The PDK used here is ASAP7 with modified .lib files: the timing, capacitance and power values were changed, while the .lef, .gds and wire RC files are unchanged. All results below are for the modified .lib, and differ from what the original PDK gives.

`src/rtl/event_frame_writer.sv`:
```
// Write-side framer for the capture sample FIFO: header, LENGTH samples, trailer per trigger,
// with FIFO back-pressure handling, truncation and saturating count of rejected triggers.
module event_frame_writer #(
    parameter int LEN_W  = 14,
    parameter int DROP_W = 16
) (
    input  logic              CLK,
    input  logic              RESET_N,
    input  logic              ENABLE,
    input  logic              TRIG,
    input  logic [LEN_W-1:0]  LENGTH,
    input  logic [15:0]       SAMPLE,
    input  logic              SAMPLE_VLD,
    input  logic              FIFO_AFULL,
    input  logic              FIFO_FULL,
    output logic [17:0]       FIFO_DATA,
    output logic              FIFO_WE,
    output logic              BUSY,
    output logic [15:0]       EVENT_CNT,
    output logic [DROP_W-1:0] DROP_CNT
);

    // The trailer reports the sample count in a 15-bit field.
    if (LEN_W < 1 || LEN_W > 15) begin : g_len_w_check
        $error("event_frame_writer: LEN_W must be in 1..15");
    end

    typedef enum logic [1:0] {
        IDLE    = 2'd0,
        CAPTURE = 2'd1,
        TRAILER = 2'd2
    } state_t;

    localparam logic [1:0] TAG_HEADER  = 2'b01;
    localparam logic [1:0] TAG_SAMPLE  = 2'b00;
    localparam logic [1:0] TAG_TRAILER = 2'b11;

    state_t            state;
    logic              trig_d;
    logic              trunc;
    logic [LEN_W-1:0]  len_q;
    logic [LEN_W-1:0]  count;
    logic [LEN_W-1:0]  count_inc;
    logic [14:0]       n_written;
    logic              trig_edge;

    function automatic logic [DROP_W-1:0] sat_inc(input logic [DROP_W-1:0] v);
        return (&v) ? v : v + 1'b1;
    endfunction

    function automatic logic [LEN_W-1:0] eff_length(input logic [LEN_W-1:0] l);
        return (l == '0) ? LEN_W'(1) : l;
    endfunction

    assign trig_edge = TRIG & ~trig_d;
    assign count_inc = count + 1'b1;
    assign n_written = 15'(count);
    assign BUSY      = (state != IDLE);

    always_ff @(posedge CLK or negedge RESET_N) begin
        if (!RESET_N) begin
            state     <= IDLE;
            trig_d    <= 1'b0;
            trunc     <= 1'b0;
            len_q     <= '0;
            count     <= '0;
            FIFO_WE   <= 1'b0;
            FIFO_DATA <= '0;
            EVENT_CNT <= '0;
            DROP_CNT  <= '0;
        end else begin
            trig_d  <= TRIG;
            FIFO_WE <= 1'b0;

            unique case (state)
                IDLE: begin
                    if (trig_edge) begin
                        if (ENABLE && !FIFO_AFULL) begin
                            FIFO_WE   <= 1'b1;
                            FIFO_DATA <= {TAG_HEADER, EVENT_CNT};
                            state     <= CAPTURE;
                            count     <= '0;
                            trunc     <= 1'b0;
                            len_q     <= eff_length(LENGTH);
                        end else begin
                            DROP_CNT <= sat_inc(DROP_CNT);
                        end
                    end
                end

                CAPTURE: begin
                    if (trig_edge) DROP_CNT <= sat_inc(DROP_CNT);
                    // FULL is folded in so a write is never issued against a full FIFO.
                    if (FIFO_AFULL || FIFO_FULL) begin
                        trunc <= 1'b1;
                        state <= TRAILER;
                    end else if (SAMPLE_VLD) begin
                        FIFO_WE   <= 1'b1;
                        FIFO_DATA <= {TAG_SAMPLE, SAMPLE};
                        count     <= count_inc;
                        if (count_inc == len_q) state <= TRAILER;
                    end
                end

                TRAILER: begin
                    if (trig_edge) DROP_CNT <= sat_inc(DROP_CNT);
                    if (!FIFO_FULL) begin
                        FIFO_WE   <= 1'b1;
                        FIFO_DATA <= {TAG_TRAILER, trunc, n_written};
                        EVENT_CNT <= EVENT_CNT + 1'b1;
                        state     <= IDLE;
                    end
                end

                default: state <= IDLE;
            endcase
        end
    end

endmodule
```
`config.mk`:
```
export PLATFORM = asap7
export DESIGN_NAME = event_frame_writer
export DESIGN_NICKNAME = d
export VERILOG_FILES = /design/src/rtl/event_frame_writer.sv
export SDC_FILE = /design/constraint.sdc
export NUM_CORES = 1
export LEC_CHECK = 0
export ABC_AREA = 1
export BUFFER_PORTS_ARGS = -buffer_cell BUFx2_ASAP7_75t_R
export CORE_UTILIZATION = 40
export CORNER = TC
export DETAILED_ROUTE_END_ITERATION = 8
export GPL_ROUTABILITY_DRIVEN = 0
export MAX_ROUTING_LAYER = M5
export PLACE_DENSITY_LB_ADDON = 0.12
export SYNTH_ARGS = -nofsm -noshare
export SYNTH_HDL_FRONTEND = slang
export SYNTH_SLANG_ARGS = --single-unit
export TC_NLDM_LIB_FILES = /design/modified/asap7sc7p5t_AO_RVT_TT_nldm_211120.lib /design/modified/asap7sc7p5t_INVBUF_RVT_TT_nldm_220122.lib /design/modified/asap7sc7p5t_OA_RVT_TT_nldm_211120.lib /design/modified/asap7sc7p5t_SIMPLE_RVT_TT_nldm_211120.lib /design/modified/asap7sc7p5t_SEQ_RVT_TT_nldm_220123.lib
```
`constraint.sdc`:
```
# times in ps, capacitances in fF
create_clock -name CLK -period 270 [get_ports CLK]
set_input_delay 13.5 -clock CLK [delete_from_list [all_inputs] [get_ports CLK]]
set_output_delay 13.5 -clock CLK [all_outputs]
set_load 0.5 [all_outputs]
```
`asap7_excerpts/config.mk`:
```
# Excerpt of asap7/config.mk
# The design's config.mk overrides what is set with ?=.
export DONT_USE_CELLS          = *x1p*_ASAP7* *xp*_ASAP7*
export DONT_USE_CELLS          += SDF* ICG*
export PLACE_DENSITY ?= 0.60
export MIN_ROUTING_LAYER       ?= M2
export MIN_CLK_ROUTING_LAYER   ?= M4
export MAX_ROUTING_LAYER       ?= M7
```
`asap7_excerpts/tech.lef`:
```
# Excerpt of asap7/lef/asap7_tech_1x_201209.lef
LAYER M1
  TYPE ROUTING ;
  DIRECTION VERTICAL ;
  PITCH 0.036 ;
  WIDTH 0.018 ;
END M1
LAYER M2
  TYPE ROUTING ;
  DIRECTION HORIZONTAL ;
  WIDTH 0.018 ;
  PITCH 0.045 0.036 ;
END M2
LAYER M3
  TYPE ROUTING ;
  DIRECTION VERTICAL ;
  PITCH 0.036 ;
  WIDTH 0.018 ;
END M3
LAYER M4
  TYPE ROUTING ;
  DIRECTION HORIZONTAL ;
  PITCH 0.048 ;
  WIDTH 0.024 ;
END M4
LAYER M5
  TYPE ROUTING ;
  DIRECTION VERTICAL ;
  PITCH 0.048 ;
  WIDTH 0.024 ;
END M5
LAYER M6
  TYPE ROUTING ;
  DIRECTION HORIZONTAL ;
  PITCH 0.064 ;
  WIDTH 0.032 ;
END M6
LAYER M7
  TYPE ROUTING ;
  DIRECTION VERTICAL ;
  PITCH 0.064 ;
  WIDTH 0.032 ;
  TYPE ROUTING ;
  DIRECTION VERTICAL ;
END M7
# Excerpt of asap7/lef/asap7sc7p5t_28_R_1x_220121a.lef
SITE asap7sc7p5t
  CLASS CORE ;
  SIZE 0.054 BY 0.270 ;
END asap7sc7p5t
```
`asap7_excerpts/setRC.tcl`:
```
# Excerpt of asap7/setRC.tcl
# Resistance in kohm and capacitance in fF, per um of wire. Final timing uses extracted values instead.
set_layer_rc -layer M2 -resistance 4.62311E-02 -capacitance 1.84542E-01
set_layer_rc -layer M3 -resistance 3.63251E-02 -capacitance 1.53955E-01
set_layer_rc -layer M4 -resistance 2.03083E-02 -capacitance 1.89434E-01
set_layer_rc -layer M5 -resistance 1.93005E-02 -capacitance 1.71593E-01
set_layer_rc -layer M6 -resistance 1.18619E-02 -capacitance 1.76146E-01
set_layer_rc -layer M7 -resistance 1.25311E-02 -capacitance 1.47030E-01
set_wire_rc -signal -resistance 3.23151E-02 -capacitance 1.73323E-01
set_wire_rc -clock -resistance 5.13971E-02 -capacitance 1.44549E-01
```
`asap7_excerpts/modified/cells.lib`:
```
/* modified .lib: these are not the original PDK's values */
/* Excerpt of the modified library that the flow read. Cells: for some kinds of gate, the type with
   the most total area after synthesis (run 1). It also covers part of the worst setup path after
   layout (run 1). Some of that path's arcs have their delay table, with only the index points near
   the path's slews and loads. The other tables are samples, cut to their first index points. Units
   and nominal conditions, the same in each file, are given once. Other cells, attributes and tables
   are omitted. */
/* /design/modified/asap7sc7p5t_AO_RVT_TT_nldm_211120.lib (modified) */
library (asap7sc7p5t_AO_RVT_TT_nldm_211120) {
  delay_model : table_lookup;
  capacitive_load_unit (1,ff);
  leakage_power_unit : "1pW";
  time_unit : "1ps";
  voltage_unit : "1V";
  nom_voltage : 0.7;
  lu_table_template (delay_template_7x7_x1) {
    variable_1 : input_net_transition;
    variable_2 : total_output_net_capacitance;
  }
  cell (AO21x1_ASAP7_75t_R) {
    area : 0.08748;
    leakage_power () {
      value : 94.6397;
    }
    pin (Y) {
      direction : output;
      function : "(A1 * A2) + (B)";
      timing () {
        related_pin : "A1";
        timing_sense : positive_unate;
        timing_type : combinational;
        cell_rise (delay_template_7x7_x1) {
          index_1 ("5, 10, 20");
          index_2 ("0.72, 1.44");
          values ( \
            "21.2039, 25.3657", \
            "22.6128, 26.7726", \
            "25.2009, 29.3651" \
          );
        }
      }
    }
    pin (A1) {
      direction : input;
      capacitance : 0.561585;
    }
    pin (A2) {
      direction : input;
      capacitance : 0.57572;
    }
    pin (B) {
      direction : input;
      capacitance : 0.576444;
    }
  }
}
/* /design/modified/asap7sc7p5t_INVBUF_RVT_TT_nldm_220122.lib (modified) */
library (asap7sc7p5t_INVBUF_RVT_TT_nldm_211120) {
  lu_table_template (delay_template_7x7_x1) {
    variable_1 : input_net_transition;
    variable_2 : total_output_net_capacitance;
  }
  power_lut_template (power_template_7x7_x1) {
    variable_1 : input_transition_time;
    variable_2 : total_output_net_capacitance;
  }
  cell (BUFx12f_ASAP7_75t_R) {
    area : 0.26244;
    leakage_power () {
      value : 425.643;
    }
    pin (Y) {
      direction : output;
      function : "A";
    }
    pin (A) {
      direction : input;
      capacitance : 2.29602;
    }
  }
  cell (BUFx6f_ASAP7_75t_R) {
    area : 0.1458;
    pin (Y) {
      direction : output;
      function : "A";
      timing () {
        related_pin : "A";
        timing_sense : positive_unate;
        timing_type : combinational;
        cell_fall (delay_template_7x7_x1) {
          index_1 ("10, 20, 40");
          index_2 ("11.52, 23.04, 46.08");
          values ( \
            "29.1554, 37.4229, 53.1969", \
            "33.5134, 41.7612, 57.5121", \
            "41.2062, 49.5216, 65.2517" \
          );
        }
      }
    }
    pin (A) {
      direction : input;
      capacitance : 1.17881;
    }
  }
  cell (INVx1_ASAP7_75t_R) {
    area : 0.04374;
    leakage_power () {
      value : 30.1837;
    }
    pin (Y) {
      direction : output;
      function : "!A";
      timing () {
        related_pin : "A";
        timing_sense : negative_unate;
        timing_type : combinational;
        cell_rise (delay_template_7x7_x1) {
          index_1 ("5, 10, 20");
          index_2 ("0.72, 1.44, 2.88");
          values ( \
            "5.73293, 8.16824, 12.9277", \
            "7.22047, 9.6412, 14.3697", \
            "9.62236, 12.6729, 17.5666" \
          );
        }
      }
      internal_power () {
        related_pin : "A";
        rise_power (power_template_7x7_x1) {
          index_1 ("5, 10");
          index_2 ("0.72, 1.44");
          values ( \
            "0.0936135, 0.0960629", \
            "0.0895025, 0.0918133" \
          );
        }
      }
    }
    pin (A) {
      direction : input;
      capacitance : 0.502142;
    }
  }
}
/* /design/modified/asap7sc7p5t_OA_RVT_TT_nldm_211120.lib (modified) */
library (asap7sc7p5t_OA_RVT_TT_nldm_211120) {
  lu_table_template (delay_template_7x7_x1) {
    variable_1 : input_net_transition;
    variable_2 : total_output_net_capacitance;
  }
  cell (OAI21x1_ASAP7_75t_R) {
    area : 0.11664;
    leakage_power () {
      value : 65.84;
    }
    pin (Y) {
      direction : output;
      function : "(!A1 * !A2) + (!B)";
      timing () {
        related_pin : "A1";
        timing_sense : negative_unate;
        timing_type : combinational;
        cell_fall (delay_template_7x7_x1) {
          index_1 ("5, 10, 20");
          index_2 ("2.88, 5.76");
          values ( \
            "9.62101, 15.2882", \
            "10.4515, 16.1425", \
            "12.0612, 17.8262" \
          );
        }
      }
    }
    pin (A1) {
      direction : input;
      capacitance : 1.03453;
    }
    pin (A2) {
      direction : input;
      capacitance : 0.885822;
    }
    pin (B) {
      direction : input;
      capacitance : 1.16314;
    }
  }
}
/* /design/modified/asap7sc7p5t_SIMPLE_RVT_TT_nldm_211120.lib (modified) */
library (asap7sc7p5t_SIMPLE_RVT_TT_nldm_211120) {
  lu_table_template (delay_template_7x7_x1) {
    variable_1 : input_net_transition;
    variable_2 : total_output_net_capacitance;
  }
  power_lut_template (power_template_7x7_x1) {
    variable_1 : input_transition_time;
    variable_2 : total_output_net_capacitance;
  }
  cell (AND4x1_ASAP7_75t_R) {
    area : 0.10206;
    leakage_power () {
      value : 70.0171;
    }
    pin (Y) {
      direction : output;
      function : "(A * B * C * D)";
      timing () {
        related_pin : "A";
        timing_sense : positive_unate;
        timing_type : combinational;
        cell_rise (delay_template_7x7_x1) {
          index_1 ("5, 10");
          index_2 ("0.72, 1.44, 2.88");
          values ( \
            "21.133, 24.443, 30.0444", \
            "22.0387, 25.3771, 30.9372" \
          );
        }
      }
    }
    pin (A) {
      direction : input;
      capacitance : 0.665974;
    }
    pin (B) {
      direction : input;
      capacitance : 0.618824;
    }
    pin (C) {
      direction : input;
      capacitance : 0.61522;
    }
    pin (D) {
      direction : input;
      capacitance : 0.635912;
    }
  }
  cell (NAND2x1_ASAP7_75t_R) {
    area : 0.08748;
    leakage_power () {
      value : 49.2672;
    }
    pin (Y) {
      direction : output;
      function : "(!A) + (!B)";
      internal_power () {
        related_pin : "B";
        rise_power (power_template_7x7_x1) {
          index_1 ("5, 10");
          index_2 ("0.72, 1.44");
          values ( \
            "0.242369, 0.25201", \
            "0.232834, 0.240388" \
          );
        }
      }
    }
    pin (A) {
      direction : input;
      capacitance : 0.81195;
    }
    pin (B) {
      direction : input;
      capacitance : 0.812071;
    }
  }
  cell (NAND2x2_ASAP7_75t_R) {
    area : 0.1458;
    pin (Y) {
      direction : output;
      function : "(!A) + (!B)";
      timing () {
        related_pin : "B";
        timing_sense : negative_unate;
        timing_type : combinational;
        cell_rise (delay_template_7x7_x1) {
          index_1 ("20, 40");
          index_2 ("1.44, 2.88");
          values ( \
            "10.0881, 12.6895", \
            "13.489, 16.9848" \
          );
        }
      }
    }
    pin (A) {
      direction : input;
      capacitance : 1.57608;
    }
    pin (B) {
      direction : input;
      capacitance : 1.67241;
    }
  }
  cell (NAND3x1_ASAP7_75t_R) {
    area : 0.16038;
    pin (Y) {
      direction : output;
      function : "(!A) + (!B) + (!C)";
      timing () {
        related_pin : "A";
        timing_sense : negative_unate;
        timing_type : combinational;
        cell_rise (delay_template_7x7_x1) {
          index_1 ("10, 20, 40");
          index_2 ("1.44, 2.88, 5.76");
          values ( \
            "10.9267, 15.4037, 24.123", \
            "13.5313, 17.9428, 26.7515", \
            "18.053, 23.4564, 32.1795" \
          );
        }
      }
    }
    pin (A) {
      direction : input;
      capacitance : 1.06074;
    }
    pin (B) {
      direction : input;
      capacitance : 1.03347;
    }
    pin (C) {
      direction : input;
      capacitance : 0.99056;
    }
  }
  cell (NOR2x1_ASAP7_75t_R) {
    area : 0.08748;
    leakage_power () {
      value : 55.8027;
    }
    pin (Y) {
      direction : output;
      function : "(!A * !B)";
    }
    pin (A) {
      direction : input;
      capacitance : 0.931265;
    }
    pin (B) {
      direction : input;
      capacitance : 0.945977;
    }
  }
  cell (NOR2x2_ASAP7_75t_R) {
    area : 0.1458;
    pin (Y) {
      direction : output;
      function : "(!A * !B)";
      timing () {
        related_pin : "B";
        timing_sense : negative_unate;
        timing_type : combinational;
        cell_fall (delay_template_7x7_x1) {
          index_1 ("10, 20, 40");
          index_2 ("1.44, 2.88, 5.76, 11.52");
          values ( \
            "9.44929, 11.9785, 16.9954, 26.7607", \
            "12.1579, 15.3933, 20.6171, 30.3212", \
            "15.8806, 20.3337, 27.1331, 37.7057" \
          );
        }
      }
    }
    pin (A) {
      direction : input;
      capacitance : 1.79563;
    }
    pin (B) {
      direction : input;
      capacitance : 1.90727;
    }
  }
  cell (OR3x1_ASAP7_75t_R) {
    area : 0.08748;
    leakage_power () {
      value : 42.4782;
    }
    pin (Y) {
      direction : output;
      function : "(A) + (B) + (C)";
      timing () {
        related_pin : "A";
        timing_sense : positive_unate;
        timing_type : combinational;
        cell_rise (delay_template_7x7_x1) {
          index_1 ("5, 10");
          index_2 ("0.72, 1.44");
          values ( \
            "10.7768, 13.2556", \
            "12.1341, 14.6083" \
          );
        }
      }
    }
    pin (A) {
      direction : input;
      capacitance : 0.627;
    }
    pin (B) {
      direction : input;
      capacitance : 0.586246;
    }
    pin (C) {
      direction : input;
      capacitance : 0.586549;
    }
  }
  cell (TIEHIx1_ASAP7_75t_R) {
    area : 0.04374;
    leakage_power () {
      value : 0.464721;
    }
    pin (H) {
      direction : output;
      function : "1";
    }
  }
  cell (XOR2x2_ASAP7_75t_R) {
    area : 0.16038;
    leakage_power () {
      value : 129.219;
    }
    pin (Y) {
      direction : output;
      function : "(A * !B) + (!A * B)";
      timing () {
        related_pin : "A";
        timing_sense : positive_unate;
        timing_type : combinational;
        when : "!B";
        cell_rise (delay_template_7x7_x1) {
          index_1 ("5, 10, 20");
          index_2 ("1.44, 2.88, 5.76");
          values ( \
            "18.5898, 21.7426, 27.1459", \
            "19.5633, 22.7139, 28.1172", \
            "21.3684, 24.5043, 29.8887" \
          );
        }
      }
    }
    pin (A) {
      direction : input;
      capacitance : 0.690628;
    }
    pin (B) {
      direction : input;
      capacitance : 0.729023;
    }
  }
}
/* /design/modified/asap7sc7p5t_SEQ_RVT_TT_nldm_220123.lib (modified) */
library (asap7sc7p5t_SEQ_RVT_TT_nldm_220123) {
  lu_table_template (delay_template_7x7) {
    variable_1 : input_net_transition;
    variable_2 : total_output_net_capacitance;
  }
  power_lut_template (passive_power_template_7x1) {
    variable_1 : input_transition_time;
  }
  cell (DFFASRHQNx1_ASAP7_75t_R) {
    area : 0.37908;
    leakage_power () {
      value : 190.446;
    }
    pin (QN) {
      direction : output;
      function : "IQN";
      timing () {
        related_pin : "CLK";
        timing_sense : non_unate;
        timing_type : rising_edge;
        cell_rise (delay_template_7x7) {
          index_1 ("20, 40");
          index_2 ("1.44, 2.88, 5.76");
          values ( \
            "58.4899, 66.5892, 79.9871", \
            "63.7749, 71.8846, 85.2863" \
          );
        }
      }
    }
    pin (CLK) {
      direction : input;
      capacitance : 0.388835;
      internal_power () {
        when : "(!D * !RESETN * !SETN * !QN)";
        rise_power (passive_power_template_7x1) {
          index_1 ("5, 10");
          values ( \
            "0.256333, 0.253544" \
          );
        }
      }
    }
    pin (D) {
      direction : input;
      capacitance : 0.47181;
    }
    pin (RESETN) {
      direction : input;
      capacitance : 0.621424;
    }
    pin (SETN) {
      direction : input;
      capacitance : 0.906738;
    }
    ff (IQN,IQNN) {
      clear : "!SETN";
      clocked_on : "CLK";
      next_state : "!D";
      preset : "!RESETN";
    }
  }
}
```
(results with the modified .lib)
* Word-level counts from Yosys, hierarchy flattened
Index checks and enable logic that the tools add are counted.
Operators by class: reductions and logical operators 18, eq/ne operators 13, add/subtract/negate cells 3, multiplexer cells 34, bitwise logic cells 3
Operators by type and width (number):
- two-way mux 18 bit | 5
- two-way mux 14 bit | 5
- two-way mux 16 bit | 4
- case mux 18 bit (3 select lines) | 1
- adder 16 x 1 -> 16 bit (second input constant) | 2
- case mux 16 bit (2 select lines) | 1
- case mux 14 bit (2 select lines) | 1
- AND reduction 16 bit | 1
- adder 14 x 1 -> 14 bit (second input constant) | 1
- == test 14 bit | 1
- zero test 14 bit | 1
- inequality test 2 bit (second input constant) | 7
- two-way mux 2 bit | 6
- AND reduction 5 bit | 2
- two-way mux 1 bit | 8
- AND reduction 4 bit | 2
- inequality test 3 bit (second input constant) | 2
- case mux 2 bit (3 select lines) | 1
- AND reduction 6 bit | 1
- nonzero test 2 bit | 3
- case mux 1 bit (3 select lines) | 1
- AND reduction 3 bit | 1
- nonzero test 3 bit | 1
- == test 2 x 1 -> 1 bit (second input constant) | 1
- other kinds (11) | 12
Word-level totals: word-level logic and storage cells 80, output and inout port bits 52, input port bits 37, flip-flop bits (word level) 83

* Longest topological paths before layout
Gate-level depths: netlist (run 1).
depth after elaboration 6, mapped depth 15, depth with buffers taken out 15

* Worst setup path after synthesis (run 1)
Ideal clock, no wire load.
path type register -> register, start register DROP_CNT[0], end register DROP_CNT[10], required time 251.4 ps, cell stages (with the launch flop) 12, library setup time 18.6 ps, path buffers 1, slack -20.6 ps, arrival 271.9 ps, period minus slack after synthesis 290.6 ps, cells stage by stage DFFASRHQNx1 > NOR2x2 > NAND3x2 > NOR2x2 > NAND2x2 > NOR2x2 > NAND3x1 > NOR2x2 > NAND3x2 > OAI21x1 > BUFx6f > OAI21x1
Between the ends: longest elaborated chain between the ends 5, elaborated cells on any way between the ends 7, classes of those cells add/sub: 1; mux: 5; reduce/logical: 1
Ends and longest elaborated chain:
- start: declaration | RTL line 20 | output logic [DROP_W-1:0] DROP_CNT
- start signal: assignment | RTL line 86 | DROP_CNT <= sat_inc(DROP_CNT);
- start signal: assignment | RTL line 92 | if (trig_edge) DROP_CNT <= sat_inc(DROP_CNT);
- start signal: assignment | RTL line 106 | if (trig_edge) DROP_CNT <= sat_inc(DROP_CNT);
- adder 16 x 1 -> 16 bit / AND reduction 16 bit (equally long branches) | RTL line 48 | return (&v) ? v : v + 1'b1;
- two-way mux 16 bit (*) | RTL line 48
- two-way mux 16 bit | RTL line 78 | if (ENABLE && !FIFO_AFULL) begin
- two-way mux 16 bit | RTL line 77 | if (trig_edge) begin
- case mux 16 bit (2 select lines) (*) | RTL line 75 | unique case (state)
Mark *: on every way between the ends. The rest lies on a longest branch, timed or not. The select of a mux whose other input is x is not followed. A chain may end at the register's enable or synchronous reset.

* Final worst setup path (run 1)
start register DROP_CNT[2], end register DROP_CNT[13]
The elaborated chain is that of the path after synthesis.

* The excerpt's cells in the synthesized netlist (run 1)
Cells by type:
- DFFASRHQNx1 | number 83, area 31.464 µm²
- NAND2x1 | number 81, area 7.086 µm²
- INVx1 | number 121, area 5.293 µm²
- XOR2x2 | number 32, area 5.132 µm²
- OAI21x1 | number 41, area 4.782 µm²
- NOR2x1 | number 49, area 4.287 µm²
- AO21x1 | number 45, area 3.937 µm²
- NAND3x1 | number 21, area 3.368 µm²
- NOR2x2 | number 5, area 0.729 µm²
- OR3x1 | number 7, area 0.612 µm²
- BUFx12f | number 2, area 0.525 µm²
- BUFx6f | number 3, area 0.437 µm²
- NAND2x2 | number 3, area 0.437 µm²
- AND4x1 | number 2, area 0.204 µm²
- TIEHIx1 | number 1, area 0.044 µm²
- types not in the excerpt (17) | number 68, area 7.494 µm²
- total | number 564, area 75.831 µm²

* Slew, load and delay along the final worst setup path (run 1)
Extracted parasitics: loads include the wires, and delays are computed at the effective capacitance, not at the whole load.
Start of the path: path type register -> register, launch clock arrival 78.5 ps
Arcs:
- DFFASRHQNx1 | timing arc CLK->QN, edges rise->rise, input wire delay 0.0 ps, slew at the input 27.6 ps, fanout 2, output load 1.70 fF, cell delay 61.9 ps
- NOR2x1 | timing arc A->Y, edges rise->fall, input wire delay 0.1 ps, slew at the input 27.4 ps, fanout 2, output load 2.82 fF, cell delay 24.2 ps
- NAND3x2 | timing arc B->Y, edges fall->rise, input wire delay 0.2 ps, slew at the input 28.3 ps, fanout 2, output load 2.81 fF, cell delay 17.6 ps
- NOR2x2 | timing arc B->Y, edges rise->fall, input wire delay 0.3 ps, slew at the input 19.3 ps, fanout 2, output load 2.64 fF, cell delay 14.5 ps
- NAND2x2 | timing arc B->Y, edges fall->rise, input wire delay 0.3 ps, slew at the input 20.7 ps, fanout 2, output load 2.70 fF, cell delay 12.4 ps
- NOR2x2 | timing arc B->Y, edges rise->fall, input wire delay 0.2 ps, slew at the input 14.6 ps, fanout 3, output load 3.01 fF, cell delay 13.6 ps
- NAND3x1 | timing arc A->Y, edges fall->rise, input wire delay 0.4 ps, slew at the input 22.3 ps, fanout 2, output load 2.87 fF, cell delay 18.4 ps
- NOR2x2 | timing arc B->Y, edges rise->fall, input wire delay 0.3 ps, slew at the input 28.3 ps, fanout 2, output load 3.03 fF, cell delay 17.7 ps
- NAND3x2 | timing arc A->Y, edges fall->rise, input wire delay 0.2 ps, slew at the input 22.7 ps, fanout 3, output load 2.44 fF, cell delay 13.6 ps
- OAI21x1 | timing arc A1->Y, edges rise->fall, input wire delay 0.1 ps, slew at the input 19.0 ps, fanout 3, output load 3.49 fF, cell delay 13.0 ps
- BUFx6f | timing arc A->Y, edges fall->fall, input wire delay 0.1 ps, slew at the input 19.4 ps, fanout 13, output load 13.01 fF, cell delay 33.8 ps
- OAI21x1 | timing arc A1->Y, edges fall->rise, input wire delay 1.7 ps, slew at the input 25.7 ps, fanout 1, output load 0.72 fF, cell delay 11.2 ps
At the end point: arrival 334.4 ps, required time 332.4 ps, slack -2.0 ps

(results with the modified .lib)
==> impl_metrics.csv, run 1 <==
group,metric,value,unit
layout,nNetsFinal,866,
power,p_int,0.6248,mW
power,comb_power_share,38.2,%
logic_synthesis,ys.flop_type,"DFFASRHQNx1",
detailed_routing,wl_per_cell,1.721,um
detailed_routing,post_drt_via_cell_ratio,5.951,
layout,final_common_cell,"BUFx2",
grt,overflow,0,
layout,final_core_util,53.04,%
grt,grt_first_pass_wirelength,2562,um
cts,root_buffer,"BUFx4",
setup_path,cp.required,332,ps
setup_path,cp_top_family,"simple AND/OR/NAND/NOR gates",
die,core_area,185.2,um^2
cts,clkLatencyLatePin,79,ps
timing,hold_viol,0,
detailed_routing,drt_pass1_iterations,2,
detailed_routing,drc,0,
cts,tritoncts,"built",
cts,clock_path_buffers,2,
die,die-height,15.77,um
logic_synthesis,synth_async_sr_flop_share,100.0,%
die,die_w,15.77,um
placed_design,dp_hpwl,1223,um
placed_design,post-place-ws,0.4395,ps
timing,fin_tns_setup,-4.784,ps
setup_path,startpoint_type,"register",
timing,period_share,100.8,%
logic_synthesis,synthCells,564,
grt,grt_pass1_vias,5286,
layout,n_antenna_cell,0,
layout,area_growth_syn_to_layout,29.51,%
outcome,status,"finished with violations",
setup_path,cp_slowest_stage_delay,62,ps
power,power_density,9541,mW/mm^2
power,p_sw_share,33.32,%
setup_path,path_buf_inv,1,
timing,max_freq,3676,MHz
detailed_routing,vias,5546,
cts,path_clk_slew,29,ps
logic_synthesis,synth_cell_type_count,32,
layout,ff_latch_area,31.46,um^2
power,seqPwrFrac,40.5,%
setup_path,crit_slowest_cell,"DFFASRHQNx1",
grt,grt_max_degree,34,
job,cap_violations,0,
layout,multi_input_area,37.57,um^2
logic_synthesis,netlist_area,75.83,um^2
grt,grt_use_total,10.49,%
timing,rsz0062_at_grt,"yes",
cts,h-tree-depth,3,
cts,cts_sinks,83,
die,rows,50,
setup_path,cp-end-kind,"register",
die,ioPinCount,89,
timing,max_slew_margin,43.54,%
detailed_routing,drt_iter0_markers,91,
detailed_routing,drt-total-wl,1604,um
worst_hold_path,hold_path_class,"primary input to asynchronous set/reset pin",
layout,stdcell_count,932,
setup_path,arrival,334,ps
layout,drive_above_1_share,33.77,%
logic_synthesis,ys_warn_count,1,
setup_path,crit_top_cell,"NOR2x2",
timing,worst_slew_pin_slew,180.7,ps
timing,setup_slack,-2.043,ps
timing,setup_violations,3,
setup_path,worstPathCellList,"NOR2x1, NAND3x2, NOR2x2, NAND2x2, NOR2x2, NAND3x1, NOR2x2, NAND3x2, OAI21x1, BUFx6f, OAI21x1",
timing,layout_min_cycle_time,272.0,ps
logic_synthesis,seq_area_frac_synth,41.49,%
power,peakVddDrop,3249,uV
timing,finalMaxSlewViolations,0,
setup_path,critical_path_class,"register to register",
outcome,violations,"negative setup slack",
placed_design,io_buffers,88,
logic_synthesis,synth.avg_cell_area,0.1345,um^2
power,power.switching,0.3122,mW
cts,cts-buffers-inserted,9,
placed_design,dpl.cell_count,852,
layout,final_cell_mix,"BUFx2 (139), INVx1 (116), DFFASRHQNx1 (83), TIEHIx1 (83), NAND2x1 (77)",
power,leakage,44.94,nW
timing,finClkSkew,5.085,ps
logic_synthesis,ys_seq_elements,83,
power,clkPwrFrac,21.4,%
setup_path,path_max_fanout,13,
layout,n_fill_cell,1032,
die,start_util,40.95,%
power,p_total,0.9370,mW
detailed_routing,antenna_left,0,
die,dieArea,248.6,um^2
## worst paths after layout
path,startpoint,endpoint,slack [ps],cells after the start
setup / recovery,DROP_CNT[2],DROP_CNT[13],-2,11
hold / removal,RESET_N,count[11],4,4
setup reg to reg,DROP_CNT[2],DROP_CNT[13],-2,11
hold reg to reg,DROP_CNT[15],DROP_CNT[15],53,1
max in group asynchronous,RESET_N,DROP_CNT[13],183,4
min in group CLK,LENGTH[11],len_q[11],5,4
## power groups by stage
stage	sequential [mW]	clock (mW)	combinational (mW)
4_1_cts	0.377	0.204	0.352
2_1_floorplan	0.381	0	0.238
6_report	0.379	0.200	0.358
5_1_grt	0.384	0.215	0.380
3_3_place_gp	0.385	0	0.334
3_5_place_dp	0.385	0	0.337
## layer usage
layer | track usage (%) | vias up | wire (um)
M1 | - | 2202 | -
M2 | 18.32 | 3047 | 651
M3 | 16.51 | 239 | 773
M4 | 1.844 | 58 | 115
M5 | 2.627 | 0 | 65
M6 | - | 0 | 0
M7 | - | - | 0
## logic make-up after synthesis
| family | count (synthesis) | share of synthesized area [%] |
|---|---|---|
| other | 1 | 0.05768 |
| XOR/XNOR | 34 | 7.191 |
| flip-flops | 83 | 41.49 |
| buffers and inverters | 147 | 10.06 |
| AO/OA/AOI/OAI | 121 | 17.34 |
| AND/OR/NAND/NOR | 178 | 23.86 |
## synth_stat cells (2+ instances only)
cell / instances / area [um^2]
INVx1: 121 / 5.293
DFFASRHQNx1: 83 / 31.46
NAND2x1: 81 / 7.086
NOR2x1: 49 / 4.287
AO21x1: 45 / 3.937
OAI21x1: 41 / 4.782
XOR2x2: 32 / 5.132
NAND3x1: 21 / 3.368
AO22x1: 13 / 1.706
AO32x1: 13 / 1.516
INVx2: 12 / 0.6998
BUFx2: 7 / 0.5103
OR3x1: 7 / 0.6124
NOR2x2: 5 / 0.7290
OA21x2: 4 / 0.4082
AO221x1: 3 / 0.4374
BUFx6f: 3 / 0.4374
NAND2x2: 3 / 0.4374
OR4x1: 3 / 0.3062
AND2x2: 2 / 0.1750
AND4x1: 2 / 0.2041
BUFx12f: 2 / 0.5249
NAND3x2: 2 / 0.5832
XNOR2x2: 2 / 0.3208
## area by class of cell
cell class,count,area share (%)
multi-input cells,333,38.26
flip-flops and latches,83,32.04
repair buffers,185,15.22
inverters,134,6.295
tie cells,83,3.697
well taps,100,2.969
clock buffers,12,1.410
clock inverters,2,0.1188
## state kept, by name, summed over array words and instances, names as in the netlist
signal,flops
len_q,14
DROP_CNT,16
trunc,1
FIFO_WE,1
EVENT_CNT,16
state,2
trig_d,1
count,14
FIFO_DATA,18
## timing repair
| action | CTS | global route |
|---|---|---|
| hold buffers | 51 | 1 |
| gates resized for setup | 2 | 25 |
| pin swaps | 4 | 9 |
| endpoints found under the setup margin | 10 | 42 |
| cloned | 0 | 1 |
| endpoints found under the hold margin | 70 | 1 |
| setup buffers | 2 | 12 |
## per-stage QoR
stage | hold WS, ps | area [um^2]
floorplan | -6.605 | 79.59
global placement | 25.06 | 90.50
detailed placement | 25.01 | 90.50
CTS | 1.381 | 96.01
global route | 0.1816 | 98.21
finish | 4.462 | 98.21
## tightest hold or removal path, stage by stage
cell    delay, ps
BUFx2          16
BUFx2          20
BUFx3          29
BUFx6f         38
(Power assumes the default switching activity.)
==> run 2, diff against run 1 <==
- TNS_END_PERCENT: unset -> 1
(results with the modified .lib)
==> run 2 against run 1 <==
Power down 0.78%. Routed wire length down 2.9%. Critical path depth unchanged. Combinational power down 2%. Sequential share of layout area up 0.16 points. The run still ends with negative setup slack unresolved. Register-to-register slack worse by 8 ps. Global-route usage down 0.19 points. Fmax down 3.0%. Cell area down 0.50%. Sequential power down 1%. Utilization down 0.27 points. Clock power about the same.
==> impl_metrics.csv, run 2 (synthesis results as in run 1) <==
group,metric,value,unit
outcome,status,"finished with violations",
outcome,violations,"negative setup slack",
timing,rsz0062_at_grt,"yes",
timing,hold_viol,0,
timing,setup_slack,-10.36,ps
setup_path,arrival,343,ps
layout,n_antenna_cell,0,
power,p_sw_share,33.89,%
layout,final_common_cell,"BUFx2",
detailed_routing,drt_iter0_markers,117,
setup_path,worstPathCellList,"NOR2x1, NAND3x2, NOR2x2, NAND2x2, NOR2x2, NAND3x2, NOR2x2, NAND3x2, OAI21x1, BUFx6f, OAI21x1",
timing,fin_tns_setup,-76.25,ps
timing,finClkSkew,5.683,ps
worst_hold_path,min_from,"LENGTH[3]",
setup_path,r2r_start,"DROP_CNT[2]",
placed_design,dpl.cell_count,860,
detailed_routing,wl_m2,679,um
power,power.switching,0.3151,mW
power,comb_power_share,37.9,%
cts,path_clk_slew,30,ps
cts,clkLatencyLatePin,80,ps
cts,clock_path_buffers,2,
grt,overflow,0,
setup_path,worstSetupStartpoint,"DROP_CNT[2]",
detailed_routing,vias,5565,
die,die_w,15.77,um
setup_path,startpoint_type,"register",
setup_path,cp-end-kind,"register",
grt,grt_pass1_vias,5282,
job,cap_violations,0,
layout,nNetsFinal,871,
timing,setup_violations,14,
timing,layout_min_cycle_time,280.4,ps
layout,reg_top3,"FIFO_DATA x18, DROP_CNT x16, EVENT_CNT x16",
detailed_routing,wl_per_cell,1.658,um
power,p_total,0.9298,mW
timing,period_share,103.8,%
setup_path,cp.required,332,ps
layout,largest_reg_flops,18,
setup_path,cp_top_family,"simple AND/OR/NAND/NOR gates",
setup_path,critical_path_class,"register to register",
grt,grt_use_total,10.30,%
detailed_routing,drc,0,
power,power_density,9515,mW/mm^2
layout,final_cell_mix,"BUFx2 (149), INVx1 (121), DFFASRHQNx1 (83), TIEHIx1 (83), NAND2x1 (80)",
cts,cts_sinks,83,
power,p_int,0.6146,mW
grt,grt_first_pass_wirelength,2525,um
detailed_routing,wl_m3,724,um
setup_path,crit_slowest_cell,"DFFASRHQNx1",
layout,drive_above_1_share,32.66,%
layout,final_core_util,52.77,%
timing,finalMaxSlewViolations,0,
timing,max_freq,3567,MHz
die,core_area,185.2,um^2
setup_path,path_max_fanout,8,
detailed_routing,drt_pass1_iterations,3,
placed_design,dp_hpwl,1199,um
setup_path,path_buf_inv,1,
cts,cts-buffers-inserted,9,
cts,h-tree-depth,3,
power,leakage,44.14,nW
layout,n_fill_cell,1041,
timing,worst_slew_pin_slew,119.5,ps
worst_hold_path,hold_path_class,"primary input to register",
setup_path,cp_slowest_stage_delay,64,ps
layout,top_register,"FIFO_DATA",
die,dieArea,248.6,um^2
layout,area_growth_syn_to_layout,28.86,%
power,seqPwrFrac,40.4,%
grt,grt_max_degree,36,
timing,max_slew_margin,62.66,%
die,start_util,40.95,%
cts,root_buffer,"BUFx4",
die,ioPinCount,89,
detailed_routing,wl_m4,105,um
cts,tritoncts,"built",
layout,stdcell_count,939,
die,die-height,15.77,um
placed_design,io_buffers,88,
detailed_routing,antenna_left,0,
die,rows,50,
power,clkPwrFrac,21.7,%
detailed_routing,drt-total-wl,1557,um
detailed_routing,post_drt_via_cell_ratio,5.927,
power,peakVddDrop,3336,uV
-- run 2: timing repair --
| action | in CTS | in global routing |
|---|---|---|
| setup buffers | 1 | 0 |
| gates resized for setup | 2 | 5 |
| hold buffers | 55 | 7 |
| endpoints found under the hold margin | 62 | 11 |
| pin swaps | 8 | 3 |
| endpoints found under the setup margin | 26 | 35 |
-- run 2: tightest hold or removal path, stage by stage --
cell	delay (ps)
BUFx2	18
BUFx2	23
BUFx2	23
AO21x1	25
-- run 2: routing by layer --
| metal | track usage [%] | vias to the layer above | part of all wire, % |
|---|---|---|---|
| M7 | - | - | 0 |
| M6 | - | 0 | 0 |
| M5 | 2.429 | 0 | 3.1 |
| M4 | 1.717 | 51 | 6.7 |
| M3 | 15.12 | 227 | 46 |
| M2 | 19.55 | 3073 | 44 |
| M1 | - | 2214 | - |
-- run 2: area by class of cell --
class	instances	area (um^2)	area share, %
Multi-Input combinational cell	333	36.95	37.81
Sequential cell	83	31.46	32.20
Timing Repair Buffer	190	15.09	15.44
Inverter	134	6.094	6.237
Tie cell	83	3.630	3.715
Tap cell	100	2.916	2.984
Clock buffer	11	1.239	1.268
Clock inverter	5	0.3353	0.3432
-- run 2: final timing paths --
check | endpoint | cells past startpoint | slack, ps
min in group asynchronous | EVENT_CNT[13] | 5 | 20
setup reg to reg | DROP_CNT[13] | 11 | -10
max in group asynchronous | len_q[5] | 5 | 196
hold reg to reg | DROP_CNT[15] | 1 | 53
setup / recovery | DROP_CNT[13] | 11 | -10
hold / removal | len_q[3] | 4 | 5
-- run 2: power by group through the flow --
stage / clock, mW / sequential [mW] / combinational, mW
3_5_place_dp: 0 / 0.384 / 0.337
4_1_cts: 0.207 / 0.376 / 0.353
6_report: 0.202 / 0.375 / 0.352
3_3_place_gp: 0 / 0.384 / 0.334
2_1_floorplan: 0 / 0.381 / 0.237
5_1_grt: 0.219 / 0.380 / 0.375
-- run 2: metrics by stage --
step                      instance area (um^2)  hold WS [ps]  worst slack (ps)
after CTS                                96.94       0.02617            -9.678
after detailed placement                 91.08         24.99            -5.562
after floorplan                          79.42        -6.605            -19.46
after global placement                   91.08         24.93            -1.409
after global routing                     97.72         1.209            -21.19
final                                    97.72         5.232            -10.36
==> run 3, diff against run 2 <==
- CELL_PAD_IN_SITES_DETAIL_PLACEMENT: unset -> 1
- CELL_PAD_IN_SITES_GLOBAL_PLACEMENT: unset -> 1
(results with the modified .lib)
==> run 3 against run 2 <==
Register-to-register slack better by 8 ps. Sequential power hardly changed. The run still ends with negative setup slack unresolved. Routed wire length is 9.3% higher. Die area stayed put.
==> impl_metrics.csv, run 3 (synthesis results as in run 1) <==
group,metric,value,unit
outcome,status,"finished with violations",
outcome,violations,"negative setup slack",
power,peakVddDrop,3187,uV
setup_path,worstRegToRegCells,14,
layout,final_cell_mix,"BUFx2 (137), INVx1 (121), DFFASRHQNx1 (83), TIEHIx1 (83), NAND2x1 (81)",
cts,root_buffer,"BUFx4",
placed_design,post-place-ws,-4.056,ps
cts,h-tree-depth,3,
cts,cts-buffers-inserted,9,
setup_path,cp.required,334,ps
layout,top_register,"FIFO_DATA",
power,leakage,42.98,nW
placed_design,dpl.cell_count,856,
grt,overflow,0,
die,die_w,15.77,um
setup_path,critical_path_class,"register to register",
die,rows,50,
detailed_routing,drt_pass1_iterations,3,
cts,clkLatencyLatePin,80,ps
timing,finClkSkew,5.073,ps
timing,hold_ws,5.830,ps
placed_design,placed_cell_area,90.96,um^2
grt,grt_use_total,11.11,%
die,die-height,15.77,um
detailed_routing,drt_iter0_markers,96,
power,power_density,9494,mW/mm^2
setup_path,startpoint_type,"register",
timing,setup_slack,-2.276,ps
cts,clock_path_buffers,2,
placed_design,io_buffers,88,
grt,grt_pass1_vias,5460,
detailed_routing,post_drt_via_cell_ratio,6.005,
setup_path,worstReg2RegEnd,"state[1]",
die,ioPinCount,89,
worst_hold_path,whs_endpoint,"len_q[3]",
layout,reg_top3,"FIFO_DATA x18, DROP_CNT x16, EVENT_CNT x16",
layout,stdcell_count,920,
setup_path,arrival,336,ps
setup_path,path_max_fanout,7,
die,dieArea,248.6,um^2
die,start_util,40.95,%
cts,cts_sinks,83,
timing,max_slew_margin,55.24,%
layout,largest_reg_flops,18,
timing,layout_min_cycle_time,272.3,ps
worst_hold_path,min_from,"LENGTH[3]",
layout,n_antenna_cell,0,
cts,tritoncts,"built",
cts,cts_setup_buffers,0,
detailed_routing,wl_per_cell,1.850,um
timing,period_share,100.8,%
power,p_total,0.9110,mW
layout,nNetsFinal,854,
timing,setup_violations,6,
timing,hold_viol,0,
layout,stdcell_area,95.95,um^2
setup_path,cp-end-kind,"register",
grt,grt_max_degree,29,
layout,drive_above_1_share,30.73,%
timing,max_freq,3673,MHz
setup_path,r2r_start,"count[0]",
job,cap_violations,0,
cts,path_clk_slew,29,ps
layout,area_growth_syn_to_layout,26.53,%
grt,grt_first_pass_wirelength,2693,um
timing,finalMaxSlewViolations,0,
detailed_routing,drt-total-wl,1702,um
placed_design,dp_hpwl,1299,um
timing,worst_slew_pin_slew,143.2,ps
detailed_routing,antenna_left,0,
detailed_routing,drc,0,
detailed_routing,vias,5525,
worst_hold_path,hold_path_class,"primary input to register",
layout,final_common_cell,"BUFx2",
die,core_area,185.2,um^2
worst_hold_path,worstHoldPathCells,4,
timing,rsz0062_at_grt,"yes",
setup_path,r2r_slack,-2,ps
==> run 3: metrics by stage <==
step           setup TNS [ps]  util (%)
2_1_floorplan          -244.3         -
3_3_place_gp                0     49.13
3_5_place_dp           -4.281     49.13
4_1_cts                -19.57     51.72
5_1_grt                -270.5     51.82
6_report               -5.238     51.82
==> run 3: area by class of cell <==
cell class / instances / area [um^2]
tie: 83 / 3.630
fill: 1351 / 89.22
timing repair buffer: 173 / 13.84
inverter: 134 / 6.109
clock inverter: 4 / 0.2333
multi-input combinational: 333 / 36.70
sequential: 83 / 31.46
tap: 100 / 2.916
clock buffer: 10 / 1.064
==> run 3: worst max-delay path: stages, from the launching register on <==
cell,delay (ps)
DFFASRHQNx1,66
BUFx3,40
INVx1,21
NAND3x1,17
NAND2x1,13
NAND2x1,7
XOR2x2,27
NAND2x1,6
INVx1,7
NAND3x1,7
INVx1,8
NAND3x1,8
OAI21x1,12
NAND2x1,8
OAI21x1,7
==> run 3: timing repair <==
action / CTS / global route
hold endpoints to repair: 65 / 3
pin swaps: 7 / 9
cloned: 0 / 0
endpoints found under the setup margin: 19 / 35
resized for setup: 1 / 2
hold buffers: 48 / 2
==> run 3: power breakdown <==
group	switching (mW)	internal, mW	total (mW)
combinational	0.156	0.195	0.351
sequential	0.0464	0.330	0.376
clock	0.111	0.0723	0.183
total	0.313	0.598	0.911
==> run 3: worst max path at each step <==
| stage | from | slack [ps] | end |
|---|---|---|---|
| 2_1_floorplan | DROP_CNT[0] | -19 | DROP_CNT[10] |
| 3_3_place_gp | state[1] | 0.5 | count[9] |
| 3_5_place_dp | state[0] | -4 | count[9] |
| 4_1_cts | DROP_CNT[3] | -3 | DROP_CNT[8] |
| 5_1_grt | DROP_CNT[2] | -15 | DROP_CNT[12] |
| 6_report | count[0] | -2 | state[1] |
==> run 3: routing by layer <==
metal / wire [um] / up-vias / GRT usage, %
M1: - / 2179 / -
M2: 700 / 3057 / 20.09
M3: 835 / 235 / 17.30
M4: 113 / 54 / 1.733
M5: 52 / 0 / 2.495
M6: 0 / 0 / -
M7: 0 / - / -
